`config.mk`:
```
export PLATFORM = ihp-sg13g2
export DESIGN_NAME = sys_probe_ctrl_flat
export DESIGN_NICKNAME = d
export VERILOG_FILES = /design/src/rtl/sys_pkg.sv /design/src/rtl/sys_probe_ctrl_if.sv /design/src/rtl/sys_probe_buf.sv /design/src/rtl/sys_probe_ctrl.sv /design/src/flat_wrapper.sv
export SDC_FILE = /design/constraint.sdc
export NUM_CORES = 1
export LEC_CHECK = 0
export ABC_AREA = 1
export BUFFER_PORTS_ARGS = -buffer_cell sg13g2_buf_2
export CAP_MARGIN = 20
export CORE_MARGIN = 20
export CORE_UTILIZATION = 54
export CTS_CLUSTER_DIAMETER = 100
export DETAILED_ROUTE_END_ITERATION = 10
export PLACE_DENSITY = 0.88
export SYNTH_ARGS = -nofsm -noshare
export SYNTH_HDL_FRONTEND = slang
export SYNTH_SLANG_ARGS = --single-unit
```
`constraint.sdc`:
```
create_clock -name SYS_clk -period 1.16 [get_ports SYS_clk]
set_clock_uncertainty 0.15 [all_clocks]
set_input_delay 0.174 -clock SYS_clk [delete_from_list [all_inputs] [get_ports SYS_clk]]
set_output_delay 0.174 -clock SYS_clk [all_outputs]
set_load 0.005 [all_outputs]
```
`src/rtl/sys_pkg.sv`:
```
// Shared widths and probe FSM encoding for the system top and debug probe.
// No ports; imported by sys_probe_* files.
package sys_pkg;

  localparam int LEDS_W = 27;
  localparam int PC_W   = 8;
  localparam int SEL_W  = 3;
  localparam int CNT_W  = 4;

  localparam int BUF_DEPTH = 1 << SEL_W;

  typedef enum logic [2:0] {
    ST_IDLE    = 3'd0,
    ST_LOAD    = 3'd1,
    ST_SETTLE  = 3'd2,
    ST_CAPTURE = 3'd3,
    ST_DRAIN   = 3'd4
  } probe_state_t;

  typedef logic [SEL_W-1:0]  sel_t;
  typedef logic [LEDS_W-1:0] leds_t;
  typedef logic [PC_W-1:0]   pc_t;
  typedef logic [CNT_W-1:0]  cnt_t;

endpackage

```
`src/rtl/sys_probe_ctrl_if.sv`:
```
// Readout valid/ready port of the probe controller.
// master: drives rd_valid/rd_sel/rd_data, samples rd_ready.
interface sys_probe_ctrl_if
  import sys_pkg::*;
();

  logic  rd_valid;
  logic  rd_ready;
  sel_t  rd_sel;
  leds_t rd_data;

  modport master (
    output rd_valid,
    output rd_sel,
    output rd_data,
    input  rd_ready
  );

  modport slave (
    input  rd_valid,
    input  rd_sel,
    input  rd_data,
    output rd_ready
  );

endinterface

```
`src/rtl/sys_probe_buf.sv`:
```
// 8x27 capture buffer: sync write, async read, no storage reset.
// Ports: clk, we/waddr/wdata (write), raddr/rdata (read).
module sys_probe_buf
  import sys_pkg::*;
(
  input  logic  clk,
  input  logic  we,
  input  sel_t  waddr,
  input  leds_t wdata,
  input  sel_t  raddr,
  output leds_t rdata
);

  leds_t mem [BUF_DEPTH];

  always_ff @(posedge clk) begin
    if (we) begin
      mem[waddr] <= wdata;
    end
  end

  assign rdata = mem[raddr];

endmodule

```
`src/rtl/sys_probe_ctrl.sv`:
```
// Debug probe: optional PC load, selector scan, LED capture, readout.
// Ports: SYS_* system side, start/do_load/pc_val_in, busy/done, rd port.
module sys_probe_ctrl
  import sys_pkg::*;
#(
  parameter int SEL_COUNT     = 8,
  parameter int SETTLE_CYCLES = 2
) (
  input  logic  SYS_clk,
  input  logic  SYS_reset,
  input  logic  start,
  input  logic  do_load,
  input  pc_t   pc_val_in,
  output logic  SYS_load,
  output pc_t   SYS_pc_val,
  output sel_t  SYS_output_sel,
  input  leds_t SYS_leds,
  output logic  busy,
  output logic  done,
  sys_probe_ctrl_if.master rd
);

  localparam sel_t LAST_SEL   = SEL_W'(SEL_COUNT - 1);
  localparam cnt_t SETTLE_INI = CNT_W'(SETTLE_CYCLES);

  probe_state_t state_q;
  probe_state_t state_d;

  sel_t  sel_q;
  sel_t  idx_q;
  cnt_t  cnt_q;
  pc_t   pc_q;
  logic  done_q;

  logic  accept;
  logic  cap_we;
  logic  hs;
  logic  last_rd;
  logic  settle_in;
  leds_t buf_rd;

  assign accept  = (state_q == ST_IDLE) && start;
  assign cap_we  = (state_q == ST_CAPTURE);
  assign hs      = (state_q == ST_DRAIN) && rd.rd_ready;
  assign last_rd = (idx_q == LAST_SEL);

  // Counter reloads on every fresh entry into SETTLE.
  assign settle_in = (state_d == ST_SETTLE) &&
                     (state_q != ST_SETTLE);

  always_comb begin
    state_d = state_q;
    unique case (state_q)
      ST_IDLE: begin
        if (start) begin
          state_d = do_load ? ST_LOAD : ST_SETTLE;
        end
      end
      ST_LOAD: begin
        state_d = ST_SETTLE;
      end
      ST_SETTLE: begin
        if (cnt_q <= cnt_t'(1)) begin
          state_d = ST_CAPTURE;
        end
      end
      ST_CAPTURE: begin
        if (sel_q == LAST_SEL) begin
          state_d = ST_DRAIN;
        end else begin
          state_d = ST_SETTLE;
        end
      end
      ST_DRAIN: begin
        if (hs && last_rd) begin
          state_d = ST_IDLE;
        end
      end
      default: begin
        state_d = ST_IDLE;
      end
    endcase
  end

  always_ff @(posedge SYS_clk) begin
    if (SYS_reset) begin
      state_q <= ST_IDLE;
      sel_q   <= '0;
      idx_q   <= '0;
      cnt_q   <= '0;
      pc_q    <= '0;
      done_q  <= 1'b0;
    end else begin
      state_q <= state_d;
      done_q  <= hs && last_rd;

      if (accept) begin
        pc_q  <= pc_val_in;
        sel_q <= '0;
      end

      if (settle_in) begin
        cnt_q <= SETTLE_INI;
      end else if (state_q == ST_SETTLE) begin
        cnt_q <= cnt_q - cnt_t'(1);
      end

      // Selector holds at the last value through DRAIN/IDLE.
      if (cap_we) begin
        if (sel_q == LAST_SEL) begin
          idx_q <= '0;
        end else begin
          sel_q <= sel_q + sel_t'(1);
        end
      end

      // Index parks on the last entry rather than wrapping.
      if (hs && !last_rd) begin
        idx_q <= idx_q + sel_t'(1);
      end
    end
  end

  sys_probe_buf u_buf (
    .clk   (SYS_clk),
    .we    (cap_we),
    .waddr (sel_q),
    .wdata (SYS_leds),
    .raddr (idx_q),
    .rdata (buf_rd)
  );

  assign SYS_load       = (state_q == ST_LOAD);
  assign SYS_pc_val     = pc_q;
  assign SYS_output_sel = sel_q;
  assign busy           = (state_q != ST_IDLE);
  assign done           = done_q;

  // Gated so stale buffer contents never show outside DRAIN.
  assign rd.rd_valid = (state_q == ST_DRAIN);
  assign rd.rd_sel   = idx_q;
  assign rd.rd_data  = rd.rd_valid ? buf_rd : '0;

endmodule

```
`src/flat_wrapper.sv`:
```
// flat-port wrapper written by rule: the top's interface ports become plain ports
module sys_probe_ctrl_flat import sys_pkg::*;
#(
  parameter int SEL_COUNT     = 8,
  parameter int SETTLE_CYCLES = 2
)
  (SYS_clk, SYS_reset, start, do_load, pc_val_in, SYS_load, SYS_pc_val, SYS_output_sel, SYS_leds, busy, done, rd_rd_valid, rd_rd_sel, rd_rd_data, rd_rd_ready);
  sys_probe_ctrl_if rd_i ();
  input  logic SYS_clk;
  input  logic SYS_reset;
  input  logic start;
  input  logic do_load;
  input  pc_t pc_val_in;
  output logic SYS_load;
  output pc_t SYS_pc_val;
  output sel_t SYS_output_sel;
  input  leds_t SYS_leds;
  output logic busy;
  output logic done;
  output wire logic [$bits(rd_i.rd_valid)-1:0] rd_rd_valid;
  output wire logic [$bits(rd_i.rd_sel)-1:0] rd_rd_sel;
  output wire logic [$bits(rd_i.rd_data)-1:0] rd_rd_data;
  input wire logic [$bits(rd_i.rd_ready)-1:0] rd_rd_ready;
  assign rd_rd_valid = rd_i.rd_valid;
  assign rd_rd_sel = rd_i.rd_sel;
  assign rd_rd_data = rd_i.rd_data;
  assign rd_i.rd_ready = rd_rd_ready;
  sys_probe_ctrl #(.SEL_COUNT(SEL_COUNT), .SETTLE_CYCLES(SETTLE_CYCLES)) u_core (.SYS_clk(SYS_clk), .SYS_reset(SYS_reset), .start(start), .do_load(do_load), .pc_val_in(pc_val_in), .SYS_load(SYS_load), .SYS_pc_val(SYS_pc_val), .SYS_output_sel(SYS_output_sel), .SYS_leds(SYS_leds), .busy(busy), .done(done), .rd(rd_i));
endmodule
```
==> reports/qor.yml <==
status: "complete, but fails checks"
violations: "setup timing"
tightest_slew_ps: 296
drc: 0
cpMaxStageDelayCell: "dfrbpq_2"
yosys_warnings: 1
wl_metal4_um: 12900
post-route-util: 0.835
area_growth_pct: 50.1
grt_pass1_vias: 11209
crit_arrival_ps: 1360
drtIter0Drc: 1890
n_fill_cell: 998
crit-reg2reg-launch: "u_core.state_q[2]"
syn_area_per_cell_um2: 16.4
synth-seq-area-share: 0.556
setup_violations: 271
multiInputGateArea_mm2: 0.00862
drt-total-wl_um: 70600
nWellTaps: 0
critPathMaxFanout: 8
fin_ws_ps: -526
place_congestion: 0.510
wl_metal2_um: 33700
worstPathCellList: "buf_8 > buf_8 > buf_2 > nand2b_1 > a22oi_1 > a21oi_2 > buf_2"
cts_root_buf: "buf_8"
num_rows: 51
maxSlewHeadroom: 0.882
fin_crit_sh: 1.45
hold_path.class: "in -> reg"
drtAntennaViolNets: 0
p_per_area_mw_per_mm2: 697
netlist_top_cells_count: "dfrbpq_1, nand2_1, o21ai_1"
grt_max_degree: 9
clk_transition_reported_paths_ps: 30
crit_type: "reg -> out"
diodes: 0
core_mm2: 0.0381
synthFlopType: "dfrbpq_1"
num_vias: 13020
numCtsBuffers: 40
fp.dieW_um: 238
clock_sinks: 241
synth_top_cell_by_area: "dfrbpq_1"
final_nets: 1876
drv_fanout: 0
synth_cell_types: 30
firstDrtPassIters: 5
drv_cap: 0
yosys-top-cells-area: "dfrbpq_1, o21ai_1, nand2_1, a21oi_1, nand2b_1"
required_ps: 840
clk-insertion-delay-late_ps: 300
hold_viol_final: 0
cts_tree: "built"
final.setup.tns_ps: -92080
ioPinCount: 85
dr_wl_metal3_um: 23800
drt-wirelength-per-cell_um: 38.4
drive_gt1_frac: 0.325
crit_path_start_kind: "flop"
yosysMostFrequentCell: "dfrbpq_1"
leakage_nw: 820
die_h_um: 238
worst_setup_path_end_kind: "output port"
ctsLongestPathBuffers: 3
rsz0062_at_grt: "true"
yosysTopAreaCellShare: 0.556
fp.dieArea_mm2: 0.0567
syn_inst: 1296
overflow: 0
max_freq_mhz: 593
start_util: 0.557
seq_area_mm2: 0.0118
cpPeakStageDelay_ps: 270
antenna_found_initial: 0
htree_num_levels: 3
netlist_area_mm2: 0.0212
grt_usage: 0.133
grt_pass1_wl_um: 87800
period_needed_ps: 1690
detail_route.vias_per_cell: 7.09
io_buffer_count: 84
hold_path.startpoint: "SYS_leds[14]"
final_max_slew_viol_count: 0
synth_seq_cells: 241
detailed_place_hpwl_um: 32100
ir_worst_vdd_uv: 10900
-- cell usage in the layout, fill, tap and decap left out, drive strengths merged, types with 2 or more instances in the layout --
cell type and count:
nor2b 5, inv 108, and2 2, mux2 27, tiehi 241, nand2 238
nand3 59, nand2b 85, dfrbpq 241, a22oi 27, o21ai 230, a21oi 128
buf 384, dlygate4sd3 11, nor3 6, nor2 41
-- state kept, by name, indices dropped and copies added (netlist names), named ones only --
signal,count
u_core.cnt_q,4
u_core.state_q,3
u_core.rd.rd_sel,3
u_core.done,1
u_core.SYS_output_sel,3
u_core.u_buf.mem,216
u_core.SYS_pc_val,8
-- per-layer routing --
metal | vias to the layer above | track usage | part of all wire
Metal1 | 5336 | - | -
Metal4 | 44 | 0.0204 | 0.18
Metal2 | 6154 | 0.373 | 0.48
Metal3 | 1486 | 0.164 | 0.34
Metal5 | - | 0 | 0.0021
-- cells by family after synthesis --
family,share of synthesized area
buf+inv,0.0860
compound gates,0.168
simple gates,0.166
xor+xnor,0.000684
mux,0.0231
other cells,0.000342
flops,0.556
-- worst paths after layout --
| path | to | cells after the start | slack, ps |
|---|---|---|---|
| max | rd_rd_data[26] | 7 | -530 |
| min | u_core.u_buf.mem[7][14] | 3 | 50 |
| max reg2reg | u_core.u_buf.mem[0][1] | 12 | -460 |
| min reg2reg | u_core.u_buf.mem[5][8] | 2 | 140 |
-- worst max-delay path: cells and delay by family (launching register included) --
| family | cells | cell delay (ps) |
|---|---|---|
| AO/OA/AOI/OAI | 2 | 280 |
| buffers and inverters | 4 | 420 |
| flip-flops | 1 | 270 |
| AND/OR/NAND/NOR | 1 | 90 |
-- stage by stage --
| step | cells | area (um2) | setup slack (ps) | hold slack, ps | total power, mW |
|---|---|---|---|---|---|
| after floorplan | 1536 | 23000 | -21.5 | 108 | 13.3 |
| after global placement | 1725 | 25200 | -124 | 124 | 13.6 |
| after detailed placement | 1727 | 25300 | -255 | 129 | 13.8 |
| after CTS | 1812 | 30100 | -394 | 19.7 | 21.2 |
| after global routing | 1837 | 31800 | -589 | 31.2 | 22.6 |
| final | 1837 | 31800 | -526 | 46.7 | 22.2 |
-- timing repair --
| item | in CTS | in global routing |
|---|---|---|
| setup buffers | 34 | 36 |
| resized for setup | 345 | 190 |
| hold buffers | 11 | 0 |
| hold endpoints to repair | 13 | 0 |
| setup endpoints to repair | 261 | 272 |
| pin swaps | 33 | 47 |
-- power breakdown --
part | internal [mW] | switching [mW] | total (mW)
Clock | 4.70 | 2.72 | 7.42
Combinational | 1.15 | 1.48 | 2.64
Sequential | 11.6 | 0.486 | 12.1
Total | 17.5 | 4.69 | 22.2
-- layout make-up --
cell class | count | share of cell area
clock buffers | 42 | 0.0537
clock inverters | 1 | 0.000171
inverters | 107 | 0.0194
multi-input cells | 852 | 0.271
flip-flops and latches | 241 | 0.371
tie cells | 241 | 0.0549
repair buffers | 353 | 0.230
Power figures use the tool's default switching activity.
